This design was run with modified .lib files in place of the original ASAP7 PDK's. Gate delays, capacitances and power were changed (see the excerpt below), so these are not the results of the original ASAP7. The PDK's .lef, .gds and wire RC files are unchanged.

$ cat src/rtl/bitscan_if.sv
// Issue/result handshake bundle for the bit-scan unit: operand side and result side.
interface bitscan_if;
    logic        in_valid;
    logic        in_ready;
    logic [1:0]  in_op;
    logic [31:0] in_data;
    logic        out_valid;
    logic        out_ready;
    logic [31:0] out_result;

    modport master (
        output in_valid, in_op, in_data, out_ready,
        input  in_ready, out_valid, out_result
    );

    modport slave (
        input  in_valid, in_op, in_data, out_ready,
        output in_ready, out_valid, out_result
    );
endinterface

$ cat src/rtl/bitscan_unit.sv
// Multi-cycle CLZ/CTZ/CPOP unit, CHUNK bits per RUN cycle, valid/ready on both sides.
// Optional BITSCAN_EARLY_EXIT_EN: CLZ/CTZ finish on the cycle the first 1 is found.
module bitscan_unit #(
    parameter int CHUNK = 4
) (
    input  logic      clk,
    input  logic      rst_n,
    input  logic      flush,
    bitscan_if.slave  bus,
    output logic      busy
);
    localparam int NCHUNK = 32 / CHUNK;
    localparam int CW     = $clog2(NCHUNK);
    localparam logic [CW-1:0] LAST_CHUNK = CW'(NCHUNK - 1);

    localparam logic [1:0] OP_CLZ  = 2'b00;
    localparam logic [1:0] OP_CTZ  = 2'b01;
    localparam logic [1:0] OP_CPOP = 2'b10;

    typedef enum logic [1:0] {IDLE, RUN, DONE} state_t;

    state_t        state_reg, state_next;
    logic [31:0]   shift_reg, shift_next;
    logic [1:0]    op_reg, op_next;
    logic [5:0]    count_reg, count_next;
    logic          found_reg, found_next;
    logic [CW-1:0] chunk_reg, chunk_next;

    // CTZ reuses the CLZ datapath on the mirrored operand.
    logic [31:0] rev_data;
    for (genvar gi = 0; gi < 32; gi++) begin : g_rev
        assign rev_data[gi] = bus.in_data[31-gi];
    end

    logic [CHUNK-1:0] top_bits;
    logic [3:0]       chunk_lz;
    logic [3:0]       chunk_pop;
    logic             chunk_has_one;

    assign top_bits      = shift_reg[31 -: CHUNK];
    assign chunk_has_one = |top_bits;

    // Ascending scan: the highest set bit is the last to write chunk_lz.
    always_comb begin
        chunk_lz  = 4'(CHUNK);
        chunk_pop = 4'd0;
        for (int i = 0; i < CHUNK; i++) begin
            if (top_bits[i]) chunk_lz = 4'(CHUNK - 1 - i);
            chunk_pop = chunk_pop + {3'b000, top_bits[i]};
        end
    end

    always_comb begin
        state_next = state_reg;
        shift_next = shift_reg;
        op_next    = op_reg;
        count_next = count_reg;
        found_next = found_reg;
        chunk_next = chunk_reg;
        if (flush) begin
            state_next = IDLE;
            count_next = 6'd0;
            found_next = 1'b0;
            chunk_next = '0;
        end else begin
            case (state_reg)
                IDLE: begin
                    if (bus.in_valid) begin
                        shift_next = (bus.in_op == OP_CTZ) ? rev_data : bus.in_data;
                        op_next    = bus.in_op;
                        count_next = 6'd0;
                        found_next = 1'b0;
                        chunk_next = '0;
                        state_next = RUN;
                    end
                end
                RUN: begin
                    shift_next = shift_reg << CHUNK;
                    chunk_next = chunk_reg + CW'(1);
                    case (op_reg)
                        OP_CLZ, OP_CTZ: begin
                            if (!found_reg) begin
                                count_next = count_reg + {2'b00, chunk_lz};
                                if (chunk_has_one) found_next = 1'b1;
                            end
                        end
                        OP_CPOP: count_next = count_reg + {2'b00, chunk_pop};
                        default: ;
                    endcase
                    if (chunk_reg == LAST_CHUNK) state_next = DONE;
`ifdef BITSCAN_EARLY_EXIT_EN
                    if (!op_reg[1] && !found_reg && chunk_has_one) state_next = DONE;
`endif
                end
                DONE: begin
                    if (bus.out_ready) state_next = IDLE;
                end
                default: state_next = IDLE;
            endcase
        end
    end

    always_ff @(posedge clk or negedge rst_n) begin
        if (!rst_n) begin
            state_reg <= IDLE;
            shift_reg <= 32'd0;
            op_reg    <= 2'b00;
            count_reg <= 6'd0;
            found_reg <= 1'b0;
            chunk_reg <= '0;
        end else begin
            state_reg <= state_next;
            shift_reg <= shift_next;
            op_reg    <= op_next;
            count_reg <= count_next;
            found_reg <= found_next;
            chunk_reg <= chunk_next;
        end
    end

    assign bus.in_ready   = (state_reg == IDLE);
    assign bus.out_valid  = (state_reg == DONE);
    assign bus.out_result = {26'd0, count_reg};
    assign busy           = (state_reg != IDLE);
endmodule

$ cat src/flat_wrapper.sv
// flat-port wrapper written by rule: the top's interface ports become plain ports
module bitscan_unit_flat 
#(
    parameter int CHUNK = 4
)
  (clk, rst_n, flush, busy, bus_in_valid, bus_in_op, bus_in_data, bus_out_ready, bus_in_ready, bus_out_valid, bus_out_result);
  bitscan_if bus_i ();
  input  logic clk;
  input  logic rst_n;
  input  logic flush;
  output logic busy;
  input wire logic [$bits(bus_i.in_valid)-1:0] bus_in_valid;
  input wire logic [$bits(bus_i.in_op)-1:0] bus_in_op;
  input wire logic [$bits(bus_i.in_data)-1:0] bus_in_data;
  input wire logic [$bits(bus_i.out_ready)-1:0] bus_out_ready;
  output wire logic [$bits(bus_i.in_ready)-1:0] bus_in_ready;
  output wire logic [$bits(bus_i.out_valid)-1:0] bus_out_valid;
  output wire logic [$bits(bus_i.out_result)-1:0] bus_out_result;
  assign bus_i.in_valid = bus_in_valid;
  assign bus_i.in_op = bus_in_op;
  assign bus_i.in_data = bus_in_data;
  assign bus_i.out_ready = bus_out_ready;
  assign bus_in_ready = bus_i.in_ready;
  assign bus_out_valid = bus_i.out_valid;
  assign bus_out_result = bus_i.out_result;
  bitscan_unit #(.CHUNK(CHUNK)) u_core (.clk(clk), .rst_n(rst_n), .flush(flush), .bus(bus_i), .busy(busy));
endmodule
$ cat config.mk
export PLATFORM = asap7
export DESIGN_NAME = bitscan_unit_flat
export DESIGN_NICKNAME = d
export VERILOG_FILES = /design/src/rtl/bitscan_if.sv /design/src/rtl/bitscan_unit.sv /design/src/flat_wrapper.sv
export SDC_FILE = /design/constraint.sdc
export NUM_CORES = 1
export LEC_CHECK = 0
export BC_NLDM_LIB_FILES = /design/modified/asap7sc7p5t_AO_RVT_FF_nldm_211120.lib /design/modified/asap7sc7p5t_INVBUF_RVT_FF_nldm_220122.lib /design/modified/asap7sc7p5t_OA_RVT_FF_nldm_211120.lib /design/modified/asap7sc7p5t_SIMPLE_RVT_FF_nldm_211120.lib /design/modified/asap7sc7p5t_SEQ_RVT_FF_nldm_220123.lib
export BUFFER_PORTS_ARGS = -buffer_cell BUFx2_ASAP7_75t_R
export CAP_MARGIN = 20
export CORE_ASPECT_RATIO = 1.75
export CORE_MARGIN = 2
export CORE_UTILIZATION = 29
export CORNER = BC
export CTS_CLUSTER_DIAMETER = 5
export DETAILED_ROUTE_END_ITERATION = 7
export PLACE_DENSITY_LB_ADDON = 0.25
export SLEW_MARGIN = 10
export SYNTH_ARGS = -nofsm -noshare
export SYNTH_HDL_FRONTEND = slang
export SYNTH_SLANG_ARGS = --single-unit
$ cat constraint.sdc
# times in ps, capacitances in fF
create_clock -name clk -period 390 [get_ports clk]
set_input_delay 58.5 -clock clk [delete_from_list [all_inputs] [get_ports clk]]
set_output_delay 58.5 -clock clk [all_outputs]
set_load 2 [all_outputs]
$ cat asap7_excerpts/config.mk
# From asap7/config.mk (excerpt)
# The design's config.mk overrides what is set with ?=.
export DONT_USE_CELLS          = *x1p*_ASAP7* *xp*_ASAP7*
export DONT_USE_CELLS          += SDF* ICG*
export IO_PLACER_H             ?= M4
export IO_PLACER_V             ?= M5
export PLACE_DENSITY ?= 0.60
export MIN_ROUTING_LAYER       ?= M2
export MIN_CLK_ROUTING_LAYER   ?= M4
export MAX_ROUTING_LAYER       ?= M7
$ cat asap7_excerpts/tech.lef
# From asap7/lef/asap7_tech_1x_201209.lef (excerpt)
LAYER M2
  TYPE ROUTING ;
  DIRECTION HORIZONTAL ;
  WIDTH 0.018 ;
  PITCH 0.045 0.036 ;
END M2
LAYER M3
  TYPE ROUTING ;
  DIRECTION VERTICAL ;
  PITCH 0.036 ;
  WIDTH 0.018 ;
END M3
LAYER M4
  TYPE ROUTING ;
  DIRECTION HORIZONTAL ;
  PITCH 0.048 ;
  WIDTH 0.024 ;
END M4
LAYER M5
  TYPE ROUTING ;
  DIRECTION VERTICAL ;
  PITCH 0.048 ;
  WIDTH 0.024 ;
END M5
LAYER M6
  TYPE ROUTING ;
  DIRECTION HORIZONTAL ;
  PITCH 0.064 ;
  WIDTH 0.032 ;
END M6
LAYER M7
  TYPE ROUTING ;
  DIRECTION VERTICAL ;
  PITCH 0.064 ;
  WIDTH 0.032 ;
  TYPE ROUTING ;
  DIRECTION VERTICAL ;
END M7
# From asap7/lef/asap7sc7p5t_28_R_1x_220121a.lef (excerpt)
SITE asap7sc7p5t
  CLASS CORE ;
  SIZE 0.054 BY 0.270 ;
END asap7sc7p5t
$ cat asap7_excerpts/setRC.tcl
# From asap7/setRC.tcl (excerpt)
# kohm/um and fF/um, for estimates until the routed wires are extracted.
set_layer_rc -layer M2 -resistance 4.62311E-02 -capacitance 1.84542E-01
set_layer_rc -layer M3 -resistance 3.63251E-02 -capacitance 1.53955E-01
set_layer_rc -layer M4 -resistance 2.03083E-02 -capacitance 1.89434E-01
set_layer_rc -layer M5 -resistance 1.93005E-02 -capacitance 1.71593E-01
set_layer_rc -layer M6 -resistance 1.18619E-02 -capacitance 1.76146E-01
set_layer_rc -layer M7 -resistance 1.25311E-02 -capacitance 1.47030E-01
set_wire_rc -signal -resistance 3.23151E-02 -capacitance 1.73323E-01
set_wire_rc -clock -resistance 5.13971E-02 -capacitance 1.44549E-01
$ cat asap7_excerpts/modified/cells.lib
/* modified .lib: these are not the original PDK's values */
/* Excerpt of the modified library that the flow read. Cells: for some kinds of gate, the type with
   the most total area after synthesis (run 1). Some cells of the worst setup path after synthesis
   (run 1) are included. Some of that path's arcs have their delay table, with only the index points
   near the path's slews and loads. Of an arc's conditions, only those that set its delay on the
   path are kept. Further tables are examples, with their first few index points only. All files
   have the units and conditions of the first. Other cells, attributes and tables are omitted. */
/* /design/modified/asap7sc7p5t_AO_RVT_FF_nldm_211120.lib (modified) */
library (asap7sc7p5t_AO_RVT_FF_nldm_211120) {
  delay_model : table_lookup;
  capacitive_load_unit (1,ff);
  leakage_power_unit : "1pW";
  time_unit : "1ps";
  voltage_unit : "1V";
  nom_voltage : 0.77;
  lu_table_template (delay_template_7x7_x1) {
    variable_1 : input_net_transition;
    variable_2 : total_output_net_capacitance;
  }
  power_lut_template (power_template_7x7_x1) {
    variable_1 : input_transition_time;
    variable_2 : total_output_net_capacitance;
  }
  cell (AO21x1_ASAP7_75t_R) {
    area : 0.08748;
    leakage_power () {
      value : 41.8277;
    }
    pin (Y) {
      direction : output;
      function : "(A1 * A2) + (B)";
      max_capacitance : 46.08;
      internal_power () {
        related_pin : "B";
        when : "(!A1 * !A2)";
        rise_power (power_template_7x7_x1) {
          index_1 ("5, 10, 20");
          index_2 ("0.72, 1.44, 2.88");
          values ( \
            "0.124563, 0.130423, 0.135505", \
            "0.118582, 0.123404, 0.128664", \
            "0.11508, 0.119451, 0.125006" \
          );
        }
      }
    }
    pin (A1) {
      direction : input;
      capacitance : 0.79361;
    }
    pin (A2) {
      direction : input;
      capacitance : 0.811741;
    }
    pin (B) {
      direction : input;
      capacitance : 0.812113;
    }
  }
  cell (AOI21x1_ASAP7_75t_R) {
    area : 0.11664;
    pin (Y) {
      direction : output;
      function : "(!A1 * !B) + (!A2 * !B)";
      max_capacitance : 23.04;
      timing () {
        related_pin : "A1";
        timing_sense : negative_unate;
        timing_type : combinational;
        cell_rise (delay_template_7x7_x1) {
          index_1 ("5, 10, 20");
          index_2 ("5.76, 11.52");
          values ( \
            "22.1712, 38.2626", \
            "23.4607, 39.6149", \
            "26.0091, 42.2399" \
          );
        }
      }
    }
    pin (A1) {
      direction : input;
      capacitance : 1.58693;
    }
    pin (A2) {
      direction : input;
      capacitance : 1.39491;
    }
    pin (B) {
      direction : input;
      capacitance : 1.58927;
    }
  }
}
/* /design/modified/asap7sc7p5t_INVBUF_RVT_FF_nldm_220122.lib (modified) */
library (asap7sc7p5t_INVBUF_RVT_FF_nldm_211120) {
  lu_table_template (delay_template_7x7_x1) {
    variable_1 : input_net_transition;
    variable_2 : total_output_net_capacitance;
  }
  cell (BUFx2_ASAP7_75t_R) {
    area : 0.0729;
    leakage_power () {
      value : 62.6246;
    }
    pin (Y) {
      direction : output;
      function : "A";
      max_capacitance : 92.16;
      timing () {
        related_pin : "A";
        timing_sense : positive_unate;
        timing_type : combinational;
        cell_rise (delay_template_7x7_x1) {
          index_1 ("5, 10, 20");
          index_2 ("1.44, 2.88");
          values ( \
            "8.9831, 10.6021", \
            "10.0625, 11.6773", \
            "11.9754, 13.5801" \
          );
        }
      }
    }
    pin (A) {
      direction : input;
      capacitance : 0.796318;
    }
  }
  cell (INVx1_ASAP7_75t_R) {
    area : 0.04374;
    leakage_power () {
      value : 24.136;
    }
    pin (Y) {
      direction : output;
      function : "!A";
      max_capacitance : 46.08;
      timing () {
        related_pin : "A";
        timing_sense : negative_unate;
        timing_type : combinational;
        cell_fall (delay_template_7x7_x1) {
          index_1 ("40, 80");
          index_2 ("0.72, 1.44");
          values ( \
            "8.41592, 11.715", \
            "10.4455, 14.8725" \
          );
        }
      }
    }
    pin (A) {
      direction : input;
      capacitance : 0.683716;
    }
  }
}
/* /design/modified/asap7sc7p5t_OA_RVT_FF_nldm_211120.lib (modified) */
library (asap7sc7p5t_OA_RVT_FF_nldm_211120) {
  lu_table_template (delay_template_7x7_x1) {
    variable_1 : input_net_transition;
    variable_2 : total_output_net_capacitance;
  }
  power_lut_template (power_template_7x7_x1) {
    variable_1 : input_transition_time;
    variable_2 : total_output_net_capacitance;
  }
  cell (OA211x2_ASAP7_75t_R) {
    area : 0.11664;
    leakage_power () {
      value : 72.5142;
    }
    pin (Y) {
      direction : output;
      function : "(A1 * B * C) + (A2 * B * C)";
      max_capacitance : 92.16;
      timing () {
        related_pin : "C";
        timing_sense : positive_unate;
        timing_type : combinational;
        when : "(A1 * A2 * B)";
        cell_fall (delay_template_7x7_x1) {
          index_1 ("10, 20, 40");
          index_2 ("1.44, 2.88");
          values ( \
            "29.244, 32.2201", \
            "32.5903, 35.5714", \
            "39.8269, 42.81" \
          );
        }
      }
      internal_power () {
        related_pin : "C";
        when : "(!A1 * A2 * B)";
        rise_power (power_template_7x7_x1) {
          index_1 ("5, 10, 20");
          index_2 ("1.44, 2.88");
          values ( \
            "0.261221, 0.26805", \
            "0.258798, 0.265396", \
            "0.255792, 0.261365" \
          );
        }
      }
    }
    pin (A1) {
      direction : input;
      capacitance : 0.600694;
    }
    pin (A2) {
      direction : input;
      capacitance : 0.633165;
    }
    pin (B) {
      direction : input;
      capacitance : 0.485089;
    }
    pin (C) {
      direction : input;
      capacitance : 0.49646;
    }
  }
}
/* /design/modified/asap7sc7p5t_SIMPLE_RVT_FF_nldm_211120.lib (modified) */
library (asap7sc7p5t_SIMPLE_RVT_FF_nldm_250407) {
  lu_table_template (delay_template_7x7) {
    variable_1 : input_net_transition;
    variable_2 : total_output_net_capacitance;
  }
  cell (AND3x1_ASAP7_75t_R) {
    area : 0.08748;
    cell_leakage_power : 38.0446;
    leakage_power () {
      value : 38.0446;
    }
    pin (Y) {
      direction : output;
      function : "(A * B * C)";
      max_capacitance : 46.08;
    }
    pin (A) {
      direction : input;
      capacitance : 0.914651;
    }
    pin (B) {
      direction : input;
      capacitance : 0.857426;
    }
    pin (C) {
      direction : input;
      capacitance : 0.903584;
    }
  }
  cell (AND3x2_ASAP7_75t_R) {
    area : 0.10206;
    pin (Y) {
      direction : output;
      function : "(A * B * C)";
      max_capacitance : 92.16;
      timing () {
        related_pin : "B";
        timing_sense : positive_unate;
        timing_type : combinational;
        cell_rise (delay_template_7x7) {
          index_1 ("10, 20");
          index_2 ("1.44, 2.88");
          values ( \
            "24.4657, 27.8053", \
            "26.7469, 30.0859" \
          );
        }
      }
    }
    pin (A) {
      direction : input;
      capacitance : 0.915776;
    }
    pin (B) {
      direction : input;
      capacitance : 0.857269;
    }
    pin (C) {
      direction : input;
      capacitance : 0.903725;
    }
  }
  cell (FAx1_ASAP7_75t_R) {
    area : 0.20412;
    cell_leakage_power : 109.073;
    leakage_power () {
      value : 109.073;
    }
    pin (CON) {
      direction : output;
      function : "(!A * !B) + (!A * !CI) + (!B * !CI)";
      max_capacitance : 46.08;
    }
    pin (SN) {
      direction : output;
      function : "(A * B * !CI) + (A * !B * CI) + (!A * B * CI) + (!A * !B * !CI)";
      max_capacitance : 46.08;
    }
    pin (A) {
      direction : input;
      capacitance : 2.45194;
    }
    pin (B) {
      direction : input;
      capacitance : 2.69038;
    }
    pin (CI) {
      direction : input;
      capacitance : 1.98155;
    }
  }
  cell (MAJx2_ASAP7_75t_R) {
    area : 0.13122;
    pin (Y) {
      direction : output;
      function : "(A * B) + (A * C) + (B * C)";
      max_capacitance : 92.16;
      timing () {
        related_pin : "C";
        timing_sense : positive_unate;
        timing_type : combinational;
        when : "(!A * B)";
        cell_fall (delay_template_7x7) {
          index_1 ("10, 20");
          index_2 ("1.44, 2.88, 5.76");
          values ( \
            "21.041, 23.6093, 27.8532", \
            "23.5079, 26.0706, 30.3169" \
          );
        }
      }
    }
    pin (A) {
      direction : input;
      capacitance : 0.792107;
    }
    pin (B) {
      direction : input;
      capacitance : 1.50084;
    }
    pin (C) {
      direction : input;
      capacitance : 1.29247;
    }
  }
  cell (NAND2x1_ASAP7_75t_R) {
    area : 0.08748;
    cell_leakage_power : 36.5114;
    leakage_power () {
      value : 36.5114;
    }
    pin (Y) {
      direction : output;
      function : "(!A) + (!B)";
      max_capacitance : 46.08;
      timing () {
        related_pin : "A";
        timing_sense : negative_unate;
        timing_type : combinational;
        cell_rise (delay_template_7x7) {
          index_1 ("5, 10, 20");
          index_2 ("0.72, 1.44");
          values ( \
            "5.35091, 6.73247", \
            "6.48185, 7.87166", \
            "8.48307, 10.1367" \
          );
        }
      }
    }
    pin (A) {
      direction : input;
      capacitance : 1.48899;
    }
    pin (B) {
      direction : input;
      capacitance : 1.49116;
    }
  }
  cell (NOR2x1_ASAP7_75t_R) {
    area : 0.08748;
    cell_leakage_power : 21.5603;
    leakage_power () {
      value : 21.5603;
    }
    pin (Y) {
      direction : output;
      function : "(!A * !B)";
      max_capacitance : 46.08;
      timing () {
        related_pin : "A";
        timing_sense : negative_unate;
        timing_type : combinational;
        cell_rise (delay_template_7x7) {
          index_1 ("5, 10, 20");
          index_2 ("0.72, 1.44");
          values ( \
            "5.83477, 7.45926", \
            "6.88282, 8.55916", \
            "8.23304, 10.2317" \
          );
        }
      }
    }
    pin (A) {
      direction : input;
      capacitance : 1.18749;
    }
    pin (B) {
      direction : input;
      capacitance : 1.20357;
    }
  }
  cell (OR3x1_ASAP7_75t_R) {
    area : 0.08748;
    cell_leakage_power : 56.7892;
    leakage_power () {
      value : 56.7892;
    }
    pin (Y) {
      direction : output;
      function : "(A) + (B) + (C)";
      max_capacitance : 46.08;
    }
    pin (A) {
      direction : input;
      capacitance : 0.745212;
    }
    pin (B) {
      direction : input;
      capacitance : 0.699033;
    }
    pin (C) {
      direction : input;
      capacitance : 0.736746;
    }
  }
  cell (OR4x1_ASAP7_75t_R) {
    area : 0.10206;
    pin (Y) {
      direction : output;
      function : "(A) + (B) + (C) + (D)";
      max_capacitance : 46.08;
      timing () {
        related_pin : "D";
        timing_sense : positive_unate;
        timing_type : combinational;
        cell_fall (delay_template_7x7) {
          index_1 ("10, 20, 40");
          index_2 ("0.72, 1.44");
          values ( \
            "34.4168, 38.1839", \
            "36.39, 40.1674", \
            "39.5033, 43.3609" \
          );
        }
      }
    }
    pin (A) {
      direction : input;
      capacitance : 0.7489;
    }
    pin (B) {
      direction : input;
      capacitance : 0.699555;
    }
    pin (C) {
      direction : input;
      capacitance : 0.698061;
    }
    pin (D) {
      direction : input;
      capacitance : 0.718705;
    }
  }
  cell (TIEHIx1_ASAP7_75t_R) {
    area : 0.04374;
    cell_leakage_power : 0.319993;
    leakage_power () {
      value : 0.319993;
    }
    pin (H) {
      direction : output;
      function : "1";
    }
  }
  cell (XNOR2x2_ASAP7_75t_R) {
    area : 0.16038;
    cell_leakage_power : 95.7063;
    leakage_power () {
      value : 95.7063;
    }
    pin (Y) {
      direction : output;
      function : "(A * B) + (!A * !B)";
      max_capacitance : 92.16;
    }
    pin (A) {
      direction : input;
      capacitance : 1.26622;
    }
    pin (B) {
      direction : input;
      capacitance : 1.18678;
    }
  }
  cell (XOR2x2_ASAP7_75t_R) {
    area : 0.16038;
    pin (Y) {
      direction : output;
      function : "(A * !B) + (!A * B)";
      max_capacitance : 92.16;
      timing () {
        related_pin : "A";
        timing_sense : non_unate;
        timing_type : combinational;
        cell_fall (delay_template_7x7) {
          index_1 ("40, 80");
          index_2 ("1.44, 2.88, 5.76");
          values ( \
            "35.4989, 38.7471, 44.0381", \
            "44.8769, 48.264, 53.7135" \
          );
        }
      }
    }
    pin (A) {
      direction : input;
      capacitance : 1.16512;
    }
    pin (B) {
      direction : input;
      capacitance : 1.26564;
    }
  }
}
/* /design/modified/asap7sc7p5t_SEQ_RVT_FF_nldm_220123.lib (modified) */
library (asap7sc7p5t_SEQ_RVT_FF_nldm_220123) {
  lu_table_template (delay_template_7x7) {
    variable_1 : input_net_transition;
    variable_2 : total_output_net_capacitance;
  }
  power_lut_template (passive_power_template_7x1) {
    variable_1 : input_transition_time;
  }
  cell (DFFASRHQNx1_ASAP7_75t_R) {
    area : 0.37908;
    leakage_power () {
      value : 93.4288;
    }
    pin (QN) {
      direction : output;
      function : "IQN";
      max_capacitance : 46.08;
      timing () {
        related_pin : "CLK";
        timing_sense : non_unate;
        timing_type : rising_edge;
        cell_rise (delay_template_7x7) {
          index_1 ("5, 10, 20");
          index_2 ("2.88, 5.76, 11.52, 23.04");
          values ( \
            "60.197, 72.7784, 94.1803, 134.199", \
            "62.1834, 74.7622, 96.2122, 136.145", \
            "65.7034, 78.2861, 99.7281, 139.662" \
          );
        }
      }
    }
    pin (CLK) {
      direction : input;
      capacitance : 0.618877;
      internal_power () {
        when : "(!D * !RESETN * !SETN * !QN)";
        rise_power (passive_power_template_7x1) {
          index_1 ("5, 10");
          values ( \
            "0.38133, 0.375812" \
          );
        }
      }
    }
    pin (D) {
      direction : input;
      capacitance : 0.766818;
    }
    pin (RESETN) {
      direction : input;
      capacitance : 0.987578;
    }
    pin (SETN) {
      direction : input;
      capacitance : 1.43229;
    }
    ff (IQN,IQNN) {
      clear : "!SETN";
      clocked_on : "CLK";
      next_state : "!D";
      preset : "!RESETN";
    }
  }
}
# results with the modified .lib
# [Yosys cells after proc, flatten, opt, wreduce, memory -nomap -nowiden]
# Cells that the tools add are included.
[totals] reg_bits=46 input_bits=39 output_inout_bits=35
[op_classes] addsub=6 eq_ne=13 n_mux=26 bitwise=1 reduce_logical=13
[ops] op="$mux W32" count=2
[ops] op="$pmux W32 S2" count=1
[ops] op="$pmux W6 S2" count=2
[ops] op="$mux W6" count=3
[ops] op="$add A6 B4 Y6" count=2
[ops] op="$mux W4" count=3
[ops] op="$reduce_and A3 Y1" count=4
[ops] op="$mux W3" count=3
[ops] op="$ne A3 B3 Y1 const B" count=3
[ops] op="$add A4 B1 Y4" count=2
[ops] op="$mux W2" count=4
[ops] op="$ne A4 B4 Y1 const B" count=2
[ops] op="$eq A2 B1 Y1 const B" count=3
[ops] op="$pmux W2 S3" count=1
[ops] op="$pmux W3 S2" count=1
[ops] op="$mux W1" count=5
[ops] op="$eq A2 B2 Y1 const B" count=2
[ops] op="$logic_not A2 Y1" count=2
[ops] op="$reduce_and A4 Y1" count=1
[ops] op="$reduce_bool A2 Y1" count=2
[ops] op="$reduce_or A4 Y1" count=1
[ops] op="$add A3 B1 Y3 const B" count=1
[ops] op="$eq A3 B3 Y1 const B" count=1
[ops] op="$ne A3 B2 Y1 const B" count=1
[ops] op="7 further kinds" count=7

# [Depth between registers and ports, before layout]
# Gate-level depths: netlist (run 1).
[logic_depth] depth_word=9 mapped_depth=10

# [Worst setup path before layout (run 1)]
# No wires, ideal clock.
[synth_path] path_kind="flip-flop to flip-flop" start="register u_core.shift_reg[28]" end="register u_core.count_reg[5]" setup_ps=19.4 arrival_time_ps=310.9 t_required_ps=370.6 slack_ps=59.7 stages_incl_launch_ff=10 path_buffers=0 cell_sequence="DFFASRHQNx1 > XOR2x2 > FAx1 > INVx1 > OR4x1 > OA211x2 > MAJx2 > AOI21x1 > OR3x1 > AND3x2"
[synth_between] elab_chain_len=9
[synth_rtl] item="from (decl)" line="bitscan_unit.sv:23" rtl="logic [31:0] shift_reg, shift_next;"
[synth_rtl] item="from (signal assigned)" line="bitscan_unit.sv:113" rtl="shift_reg <= shift_next;"
[synth_rtl] item="branches (longest 6 deep; another with $add A6 B4 Y6)"
[synth_rtl] item="$pmux W6 S2 (*)" line="bitscan_unit.sv:80" rtl="case (op_reg)"
[synth_rtl] item="$pmux W6 S2 (*)" line="bitscan_unit.sv:66" rtl="case (state_reg)"
[synth_rtl] item="$mux W6 (*)" line="bitscan_unit.sv:60" rtl="if (flush) begin"
[synth_rtl] item="to (signal assigned)" line="bitscan_unit.sv:115" rtl="count_reg <= count_next;"
[synth_rtl] item="to (decl)" line="bitscan_unit.sv:25" rtl="logic [5:0] count_reg, count_next;"
# Every way passes the cells marked *. The select of a mux whose other input is x is not followed.
# A chain may end at the register's enable or synchronous reset.

# [Final worst setup path (run 1)]
# Same ends and word-level chain as after synthesis.

# [The excerpt's cells in the synthesized netlist (run 1)]
[synth_cell_usage] lib_cell="DFFASRHQNx1" count=46 area_um2=17.438
[synth_cell_usage] lib_cell="AO21x1" count=75 area_um2=6.561
[synth_cell_usage] lib_cell="OA211x2" count=33 area_um2=3.849
[synth_cell_usage] lib_cell="BUFx2" count=49 area_um2=3.572
[synth_cell_usage] lib_cell="AND3x1" count=40 area_um2=3.499
[synth_cell_usage] lib_cell="OR3x1" count=35 area_um2=3.062
[synth_cell_usage] lib_cell="INVx1" count=44 area_um2=1.925
[synth_cell_usage] lib_cell="NAND2x1" count=8 area_um2=0.700
[synth_cell_usage] lib_cell="NOR2x1" count=7 area_um2=0.612
[synth_cell_usage] lib_cell="XNOR2x2" count=2 area_um2=0.321
[synth_cell_usage] lib_cell="XOR2x2" count=2 area_um2=0.321
[synth_cell_usage] lib_cell="AOI21x1" count=2 area_um2=0.233
[synth_cell_usage] lib_cell="FAx1" count=1 area_um2=0.204
[synth_cell_usage] lib_cell="OR4x1" count=2 area_um2=0.204
[synth_cell_usage] lib_cell="MAJx2" count=1 area_um2=0.131
[synth_cell_usage] lib_cell="AND3x2" count=1 area_um2=0.102
[synth_cell_usage] lib_cell="TIEHIx1" count=1 area_um2=0.044
[synth_cell_usage] lib_cell="other types (14)" count=37 area_um2=3.616
[synth_cell_usage] lib_cell="all cells" count=386 area_um2=46.394

# [Slew, load and delay along the worst setup path after synthesis (run 1)]
# No wires, ideal clock.
[synth_path_start] path_kind="flip-flop to flip-flop" launch_clk_at_ps=0.0
[synth_path_arcs] lib_cell="DFFASRHQNx1" arc="CLK to QN" edge_in_out="rise to rise" in_slew_ps=0.0 load_cap_fF=6.17 cell_delay_ps=72.3 t_out_ps=72.3
[synth_path_arcs] lib_cell="XOR2x2" arc="A to Y" edge_in_out="rise to fall" in_slew_ps=60.0 load_cap_fF=1.98 cell_delay_ps=41.4 t_out_ps=113.8
[synth_path_arcs] lib_cell="FAx1" arc="CI to CON" edge_in_out="fall to rise" in_slew_ps=13.9 load_cap_fF=2.89 cell_delay_ps=28.0 t_out_ps=141.7
[synth_path_arcs] lib_cell="INVx1" arc="A to Y" edge_in_out="rise to fall" in_slew_ps=50.0 load_cap_fF=0.72 cell_delay_ps=8.9 t_out_ps=150.7
[synth_path_arcs] lib_cell="OR4x1" arc="D to Y" edge_in_out="fall to fall" in_slew_ps=11.8 load_cap_fF=0.49 cell_delay_ps=33.6 t_out_ps=184.2
[synth_path_arcs] lib_cell="OA211x2" arc="C to Y" edge_in_out="fall to fall" in_slew_ps=12.8 load_cap_fF=2.37 cell_delay_ps=32.1 t_out_ps=216.3
[synth_path_arcs] lib_cell="MAJx2" arc="C to Y" edge_in_out="fall to fall" in_slew_ps=13.9 load_cap_fF=2.75 cell_delay_ps=24.3 t_out_ps=240.7
[synth_path_arcs] lib_cell="AOI21x1" arc="A1 to Y" edge_in_out="fall to rise" in_slew_ps=12.3 load_cap_fF=5.82 cell_delay_ps=24.2 t_out_ps=264.9
[synth_path_arcs] lib_cell="OR3x1" arc="B to Y" edge_in_out="rise to rise" in_slew_ps=43.1 load_cap_fF=0.86 cell_delay_ps=22.9 t_out_ps=287.8
[synth_path_arcs] lib_cell="AND3x2" arc="B to Y" edge_in_out="rise to rise" in_slew_ps=11.0 load_cap_fF=0.77 cell_delay_ps=23.1 t_out_ps=310.9
[synth_capture] arrival_time_ps=310.9 t_required_ps=370.6 slack_ps=59.7

# results with the modified .lib
==> impl_metrics.json, run 1 <==
{
  "crit_required_ps": 408,
  "ys_warn_count": 1,
  "drive_above_1_share_pct": 25.6,
  "multi_input_area_um2": 22.8,
  "route.detailed.drc": 0,
  "relSlewSlack_pct": 51.6,
  "drv_slew": 0,
  "insertedDiodeCount": 0,
  "num_rows": 61,
  "critical_path_class": "reg -> reg",
  "timing.rr.end": "u_core.count_reg[5]",
  "power.leakage_uw": 0.0158,
  "dieArea_um2": 281,
  "port_buffers": 47,
  "clockRootBuffer": "BUFx4",
  "netlist_instances": 386,
  "rsz0062_at_grt": "false",
  "vdd_drop_max_v": 0.00267,
  "grt_pass1_vias": 3293,
  "skew_ps": 3.99,
  "final-seq-area_um2": 17.4,
  "largest_reg_flops": 32,
  "postPlaceCellArea_um2": 53.0,
  "rr_worst_depth": 9,
  "viasPerCell": 6.07,
  "wl_per_cell_um": 1.93,
  "max_freq_ghz": 2.92,
  "cts_buffer_depth": 2,
  "cts.hold.buffers_added": 0,
  "power.density_nw_per_um2": 11400,
  "finalCoreUtilization_pct": 34.6,
  "cp.depth": 9,
  "cp-startpoint": "u_core.shift_reg[28]",
  "gp_congestion": 0.529,
  "cp_num_buf_inv": 1,
  "vias": 3558,
  "htree_levels": 2,
  "synth-async-reset-ratio_pct": 100,
  "cts.sinks": 46,
  "clk_latency_ps": 34,
  "layout_min_cycle_time_ps": 342,
  "tightestPinTransition_ps": 155,
  "fin_setup_tns_ps": 0,
  "cp-endpoint": "u_core.count_reg[5]",
  "final_area_um2": 54.2,
  "min_path_type": "in -> reg",
  "drt_pass1_iterations": 4,
  "num-fill-cells": 823,
  "finalCritPeriodShare_pct": 87.7,
  "critPathLaunchType": "register",
  "ant_nets": 0,
  "status": "completed",
  "end_kind": "register",
  "m4_length_um": 113,
  "syn_avg_cell_area_um2": 0.120,
  "yosys_register_bits": 46,
  "r2r_slack_ps": 48,
  "cpLargestDelayFamily": "simple AND/OR/NAND/NOR gates",
  "place_hpwl_um": 843,
  "critical_path.max_fanout": 6,
  "cp.arrival_ps": 360,
  "hold_viol": 0,
  "io_pins": 74,
  "synthDominantCellAreaShare_pct": 37.6,
  "die_y_um": 20.7,
  "finalNetCount": 503,
  "fp.dieW_um": 13.6,
  "path_cells": "XOR2x2 > FAx1 > INVx1 > OR4x1 > OA211x2 > MAJx2 > AOI21x1 > OR3x1 > AND3x2",
  "r2r_start": "u_core.shift_reg[28]",
  "setup_viol": 0,
  "cts_tree": "done",
  "grt_max_degree": 47,
  "dr_wl_m3_um": 564,
  "ys_seq_area_share_pct": 37.6,
  "postCtsSetupBuffers": 0,
  "dpl_worst_slack_ps": 49.8,
  "grt.overflow.total": 0,
  "drt-m2-wl_um": 412,
  "start_util_pct": 29.6,
  "layout_commonest_cell": "AO21x1",
  "wirelength_mm": 1.13,
  "drt_iter0_drc": 87,
  "syn2layout_area_growth_pct": 16.8,
  "setup_slack_ps": 48.0,
  "slowest_delay_ps": 80,
  "track_usage_pct": 4.80,
  "cpMaxStageDelayCell": "DFFASRHQNx1",
  "final_cell_mix": "AO21x1, BUFx2, DFFASRHQNx1, TIEHIx1, INVx1",
  "cap_violations": 0,
  "ctsResizeCount": 0,
  "hold_slack_ps": 27.1,
  "design.core.area_um2": 157,
  "grt_pass1_wl_mm": 1.76,
  "synth-main-ff-cell": "DFFASRHQNx1",
  "synth_area_leader_cell": "DFFASRHQNx1",
  "clk_pin_slew_worst_paths_ps": 18,
  "cts_buffers": 5,
  "syn_area_um2": 46.4,
  "synth.area.top_cells": "DFFASRHQNx1, AO21x1, OA211x2",
  "synth.distinct_cells": 31
}
-- worst register-to-register path, stage by stage, from the launching register on --
cell and delay (ps):
DFFASRHQNx1 80, XOR2x2 43, FAx1 29, INVx1 9, OR4x1 34, OA211x2 33, MAJx2 25, AOI21x1 27
OR3x1 25, AND3x2 24
-- final cells by class --
cell class / instances / area share (%)
Inverter: 50 / 4.20
Timing Repair Buffer: 51 / 6.97
Sequential cell: 46 / 32.2
Tap cell: 122 / 6.56
Tie cell: 72 / 5.81
Clock buffer: 7 / 2.18
Multi-Input combinational cell: 237 / 42.0
Clock inverter: 1 / 0.0807
-- per-layer routing --
layer	up-vias	GRT usage, %	share of wire, %
M1	1383	-	-
M2	1936	10.2	36
M3	206	9.68	50
M4	33	2.02	10
M5	0	1.47	3.5
M6	0	0	0
M7	-	0	0
-- stage by stage --
step,power (uW),cells
finish,618,586
global route,639,586
CTS,620,586
detailed placement,493,578
global placement,491,578
floorplan,462,456
-- how the worst min path moves through the flow --
stage / startpoint / to / slack [ps] / cells past startpoint
floorplan: rst_n / u_core.chunk_reg[0] / 37 / 0
global placement: u_core.shift_reg[9] / u_core.shift_reg[9] / 58 / 2
detailed placement: u_core.shift_reg[27] / u_core.shift_reg[27] / 58 / 2
CTS: flush / u_core.state_reg[1] / 27 / 2
global route: flush / u_core.state_reg[1] / 26 / 2
finish: flush / u_core.state_reg[1] / 27 / 2
-- synth_stat cells (4+ instances only) --
cell and count:
BUFx2 49, OR3x1 35, DFFASRHQNx1 46, INVx1 44, NOR2x1 7, AND3x1 40
OA21x2 6, OAI21x1 9, NAND2x1 8, INVx2 6, AND2x2 4, AO21x1 75
OA211x2 33
-- logic make-up (layout without fill, tap and decap cells) --
family | after synthesis | in the layout | synth area share [%]
AND/OR/NAND/NOR | 104 | 104 | 20.0
AO/OA/AOI/OAI | 127 | 127 | 27.1
other | 2 | 72 | 0.189
buffers and inverters | 101 | 109 | 13.1
XOR/XNOR | 4 | 4 | 1.38
flip-flops | 46 | 46 | 37.6
adder cells (fa/ha/maj) | 2 | 2 | 0.723
-- report_power, final --
part           internal (uW)  leakage, uW  switching [uW]
registers                218      0.00251            28.7
clock network           55.7     0.000779            73.9
logic                    102       0.0125             140
total                    375       0.0158             243
Power figures use the tool's default switching activity.
==> inputs of run 2 (changes only) <==
Settings changed: ABC_AREA from default to 1.
# results with the modified .lib
==> run 2 against run 1 <==
Net effect: die area rose by 0.66%; critical path depth is 3 higher; via count fell by 8.7%; first-iteration DRC count shrank 29%; combinational power rose by 32%; count of clock-buffer cells in the layout stayed put; area after synthesis up 0.88%; total power up 25%; sequential power up 37%; register-to-register slack improved by 33 ps; clock power down 12%; critical path type unchanged.
==> impl_metrics.json, run 2 <==
{
  "path_cells": "XOR2x2 > FAx1 > INVx1 > NAND2x1 > OAI21x1 > NAND2x1 > OAI21x1 > NOR2x1 > NOR2x2 > INVx4 > OAI21x1 > NOR2x1",
  "dpl_worst_slack_ps": 84.7,
  "port_buffers": 47,
  "finalCritPeriodShare_pct": 79.2,
  "vdd_drop_max_v": 0.00222,
  "cts.sinks": 46,
  "clkPwrFrac_pct": 14.9,
  "drv_slew": 0,
  "intPower_uw": 428,
  "combPwrFrac_pct": 41.4,
  "cpMaxStageDelayCell": "DFFASRHQNx1",
  "synth_area_leader_cell": "DFFASRHQNx1",
  "p_sw_share_pct": 44.5,
  "setup_viol": 0,
  "syn_avg_cell_area_um2": 0.123,
  "grt_max_degree": 65,
  "yosys_register_bits": 46,
  "largest_reg_flops": 32,
  "min_path_type": "in -> async",
  "netlist_instances": 382,
  "route.detailed.drc": 0,
  "clk_latency_ps": 33,
  "num_rows": 61,
  "critical_path.most_common_cell": "OAI21x1",
  "cts_buffer_depth": 2,
  "ys_warn_count": 1,
  "slowest_delay_ps": 87,
  "cts_buffers": 5,
  "fp.dieW_um": 13.6,
  "skew_ps": 2.46,
  "place_hpwl_um": 762,
  "drive_above_1_share_pct": 20.6,
  "grt.overflow.total": 0,
  "crit_required_ps": 405,
  "synth_most_common_cell": "AO21x1",
  "htree_levels": 2,
  "rsz0062_at_grt": "false",
  "tightestPinTransition_ps": 153,
  "drt_iter0_drc": 62,
  "final_cell_mix": "AO21x1, BUFx2, NAND2x1, DFFASRHQNx1, TIEHIx1",
  "ant_nets": 0,
  "synth.distinct_cells": 27,
  "clk_pin_slew_worst_paths_ps": 16,
  "vias": 3247,
  "max_freq_ghz": 3.24,
  "syn_area_um2": 46.8,
  "critPathLaunchType": "register",
  "critical_path.max_fanout": 6,
  "relSlewSlack_pct": 52.1,
  "fin_setup_tns_ps": 0,
  "synth_common_cells": "AO21x1, DFFASRHQNx1, NAND2x1",
  "dieArea_um2": 283,
  "wl_per_cell_um": 1.64,
  "ctsResizeCount": 0,
  "cap_violations": 0,
  "grt_pass1_vias": 3182,
  "finalNetCount": 505,
  "status": "completed",
  "hold_viol": 0,
  "gp_congestion": 0.513,
  "synth-async-reset-ratio_pct": 100,
  "track_usage_pct": 4.22,
  "seqPwrFrac_pct": 43.7,
  "design.core.area_um2": 157,
  "cp_num_buf_inv": 2,
  "setup_slack_ps": 81.0,
  "layout_min_cycle_time_ps": 309,
  "layout_commonest_cell": "AO21x1",
  "power.leakage_uw": 0.0137,
  "wirelength_um": 966,
  "insertedDiodeCount": 0,
  "drt_pass1_iterations": 2,
  "power.density_nw_per_um2": 14000,
  "switchingPower_uw": 342,
  "synthDominantCellAreaShare_pct": 37.3,
  "critical_path_class": "reg -> reg",
  "grt_pass1_wl_mm": 1.55,
  "cts.hold.buffers_added": 0,
  "synth-main-ff-cell": "DFFASRHQNx1",
  "cts_tree": "done",
  "cpLargestDelayFamily": "flip-flops",
  "ys_seq_area_share_pct": 37.3,
  "syn2layout_area_growth_pct": 17.4,
  "die_y_um": 20.8,
  "viasPerCell": 5.52,
  "clockRootBuffer": "BUFx4",
  "postCtsSetupBuffers": 0,
  "io_pins": 74,
  "start_util_pct": 29.9,
  "synth.area.top_cells": "DFFASRHQNx1, AO21x1, OAI21x1",
  "end_kind": "register",
  "cp.arrival_ps": 324
}
## run 2: logic make-up after synthesis
kind of cell               share of synthesized area, %
other                                             0.187
and+or+nand+nor                                    17.5
AOI/OAI and AO/OA                                  31.3
adders and majority gates                         0.436
DFF                                                37.3
xor gates and xnor gates                           1.37
buffers and inverters                              12.0
## run 2: worst paths after layout
path                            cells after the start              endpoint                  from  slack (ps)
max in group asynchronous                           1  u_core.shift_reg[27]                 rst_n         319
min in group clk                                    2      u_core.op_reg[0]          bus_in_op[0]          36
worst max-delay path                               12   u_core.count_reg[4]  u_core.shift_reg[29]          81
worst min register to register                      1  u_core.shift_reg[12]  u_core.shift_reg[12]          49
worst max register to register                     12   u_core.count_reg[4]  u_core.shift_reg[29]          81
worst min-delay path                                1   u_core.state_reg[1]                 rst_n          33
## run 2: cell type report
class / count / area (um^2)
Inverter: 48 / 2.26
Clock inverter: 1 / 0.102
Clock buffer: 7 / 0.919
Sequential cell: 46 / 17.4
Tap cell: 122 / 3.56
Timing Repair Buffer: 51 / 3.83
Multi-Input combinational cell: 241 / 23.7
Fill cell: 803 / 102
Tie cell: 72 / 3.15
## run 2: through the flow
step                      hold WS (ps)  cell area, um^2  std cells  power [uW]  utilization [%]
after floorplan                   36.5             49.9        452         626                -
after global placement            49.2             53.9        580         658             34.4
after detailed placement          49.8             53.9        580         662             34.4
after CTS                         34.6             54.9        588         775             35.1
after global routing              33.9             54.9        588         800             35.1
final                             32.6             54.9        588         770             35.1
## run 2: per-layer routing
metal | GRT usage (%) | wire length, um
M5 | 1.50 | 43
M2 | 7.98 | 337
M4 | 1.86 | 81
M6 | 0 | 0
M7 | 0 | 0
M3 | 9.09 | 503
## run 2: power groups by stage
stage | registers, uW | logic (uW) | clock network [uW]
after global placement | 341 | 317 | 0
after global routing | 341 | 337 | 122
after CTS | 337 | 321 | 117
after detailed placement | 342 | 320 | 0
final | 336 | 319 | 115
after floorplan | 325 | 301 | 0
==> inputs of run 3 (changes only) <==
Settings changed: ABC_AREA 1 to 0.
Clock period 390 ps to 270 ps, I/O delays scaled along.
# results with the modified .lib
==> run 3 against run 2 <==
Net effect: the flow now finishes with violations (setup timing); combinational power up 20%; critical endpoint is now u_core.count_reg[2]; final area increased by 1.1%; sequential cell count did not move; sequential share of layout area is 0.36 points lower; sequential power increased by 4%; total power increased by 14%; fmax is 2.8% higher; count of clock-buffer cells in the layout shrank 1; utilization is 0.40 points higher; first-iteration DRC count up 58%; clock skew rose by 0.098 ps.
==> impl_metrics.json, run 3 (synthesis results as in run 1) <==
{
  "cts_buffer_depth": 2,
  "status": "finished with violations",
  "port_buffers": 47,
  "final_cell_mix": "AO21x1, BUFx2, DFFASRHQNx1, TIEHIx1, INVx1",
  "num_rows": 61,
  "clk_latency_ps": 32,
  "m4_length_um": 113,
  "drt_pass1_iterations": 4,
  "design.core.area_um2": 157,
  "largest_reg_flops": 32,
  "grt.overflow.total": 0,
  "setup_slack_ps": -30.5,
  "dp_cells": 596,
  "num-fill-cells": 835,
  "wl_per_cell_um": 1.94,
  "fin_setup_tns_ps": -124,
  "ant_nets": 0,
  "wirelength_mm": 1.17,
  "layout_min_cycle_time_ps": 300,
  "grt_pass1_vias": 3505,
  "dr_wl_m3_um": 593,
  "io_pins": 74,
  "hold_viol": 0,
  "power.total_uw": 875,
  "ctsResizeCount": 0,
  "clockRootBuffer": "BUFx4",
  "critPathLaunchType": "register",
  "drive_above_1_share_pct": 28.8,
  "relSlewSlack_pct": 57.6,
  "end_kind": "register",
  "switchingPower_uw": 354,
  "fp.dieW_um": 13.6,
  "max_freq_ghz": 3.33,
  "cts_tree": "done",
  "route.detailed.drc": 0,
  "dieArea_um2": 281,
  "combPwrFrac_pct": 43.7,
  "final_area_um2": 55.6,
  "start_util_pct": 29.6,
  "critical_path_class": "reg -> reg",
  "setup_viol": 5,
  "syn2layout_area_growth_pct": 19.8,
  "power.leakage_uw": 0.0168,
  "grt_pass1_wl_mm": 1.83,
  "cts.hold.buffers_added": 0,
  "drt_iter0_drc": 98,
  "cp.arrival_ps": 317,
  "crit_required_ps": 286,
  "seqPwrFrac_pct": 40.0,
  "final-seq-area_um2": 17.4,
  "drv_slew": 0,
  "viasPerCell": 6.01,
  "gp_congestion": 0.515,
  "cts_buffers": 5,
  "postPlaceCellArea_um2": 54.6,
  "cap_violations": 0,
  "finalNetCount": 523,
  "power.density_nw_per_um2": 15700,
  "insertedDiodeCount": 0,
  "vias": 3635,
  "tightestPinTransition_ps": 136,
  "critical_path.max_fanout": 3,
  "place_hpwl_um": 901,
  "multi_input_area_um2": 22.8,
  "clkPwrFrac_pct": 16.3,
  "track_usage_pct": 4.99,
  "violations": "setup timing",
  "rsz0062_at_grt": "true",
  "vdd_drop_max_v": 0.00418,
  "skew_ps": 2.56,
  "finalCritPeriodShare_pct": 111,
  "grt_max_degree": 47,
  "htree_levels": 2,
  "layout_commonest_cell": "AO21x1",
  "final_cells": 605,
  "p_sw_share_pct": 40.4,
  "intPower_uw": 521,
  "cts.sinks": 46,
  "clk_pin_slew_worst_paths_ps": 16,
  "min_path_type": "in -> reg",
  "die_y_um": 20.7,
  "drt-m2-wl_um": 420
}
## run 3: changes by cell type in the layout (fill, tap and decap cells not counted), moves of 20 or more
cell     previous run  this run
NAND2x1            46         8
AND3x1              3        40
OR3x1               1        35
OA211x2             4        33
OAI21x1            37         9
NOR2x1             32         7
BUFx3               3        23
## run 3: metal layers
metal | vias to the layer above | track usage [%] | share of wire [%]
M1 | 1422 | - | -
M2 | 1987 | 10.1 | 36
M3 | 187 | 10.5 | 51
M4 | 39 | 1.86 | 9.6
M5 | 0 | 1.74 | 4.0
M6 | 0 | 0 | 0
M7 | - | 0 | 0
## run 3: power by group through the flow
stage          Clock (uW)  Combinational [uW]  Sequential (uW)
2_1_floorplan           0                 308              360
3_3_place_gp            0                 375              355
3_5_place_dp            0                 378              356
4_1_cts               145                 380              350
5_1_grt               152                 403              353
6_report              143                 383              350
## run 3: worst paths after layout
path                                 startpoint                    to  slack, ps  cells past startpoint
max                        u_core.shift_reg[29]   u_core.count_reg[2]        -30                      9
min                                       flush   u_core.state_reg[1]         11                      2
max reg2reg                u_core.shift_reg[29]   u_core.count_reg[2]        -30                      9
min reg2reg                 u_core.shift_reg[4]   u_core.shift_reg[4]         59                      2
max in group asynchronous                 rst_n   u_core.shift_reg[1]        221                      1
min in group asynchronous                 rst_n  u_core.shift_reg[12]         17                      1
## run 3: critical path: stages (launching register included)
cell and delay (ps):
DFFASRHQNx1 63, XOR2x2 40, FAx1 21, OR3x1 34
AND4x1 15, OA211x2 24, MAJx2 23, XOR2x2 32
AO21x1 16, OA21x2 16
## run 3: layout make-up
| type | instances | share of cell area, % |
|---|---|---|
| clock buffers | 6 | 1.23 |
| clock inverters | 1 | 0.157 |
| inverters | 50 | 4.09 |
| multi-input cells | 237 | 41.0 |
| flip-flops and latches | 46 | 31.4 |
| well taps | 122 | 6.40 |
| tie cells | 72 | 5.67 |
| repair buffers | 71 | 10.0 |
## run 3: what timing repair did
action	CTS	global route
setup buffers	1	1
pin swaps	6	6
hold endpoints to repair	0	0
setup endpoints to repair	5	5
## run 3: metrics by stage
| stage | hold slack, ps | worst slack (ps) | util [%] |
|---|---|---|---|
| finish | 10.8 | -30.5 | 35.5 |
| global route | 9.66 | -37.9 | 35.5 |
| CTS | 9.53 | -35.9 | 35.4 |
| detailed placement | 47.1 | -36.0 | 34.9 |
| global placement | 47.0 | -32.1 | 34.9 |
| floorplan | 18.5 | -59.5 | - |
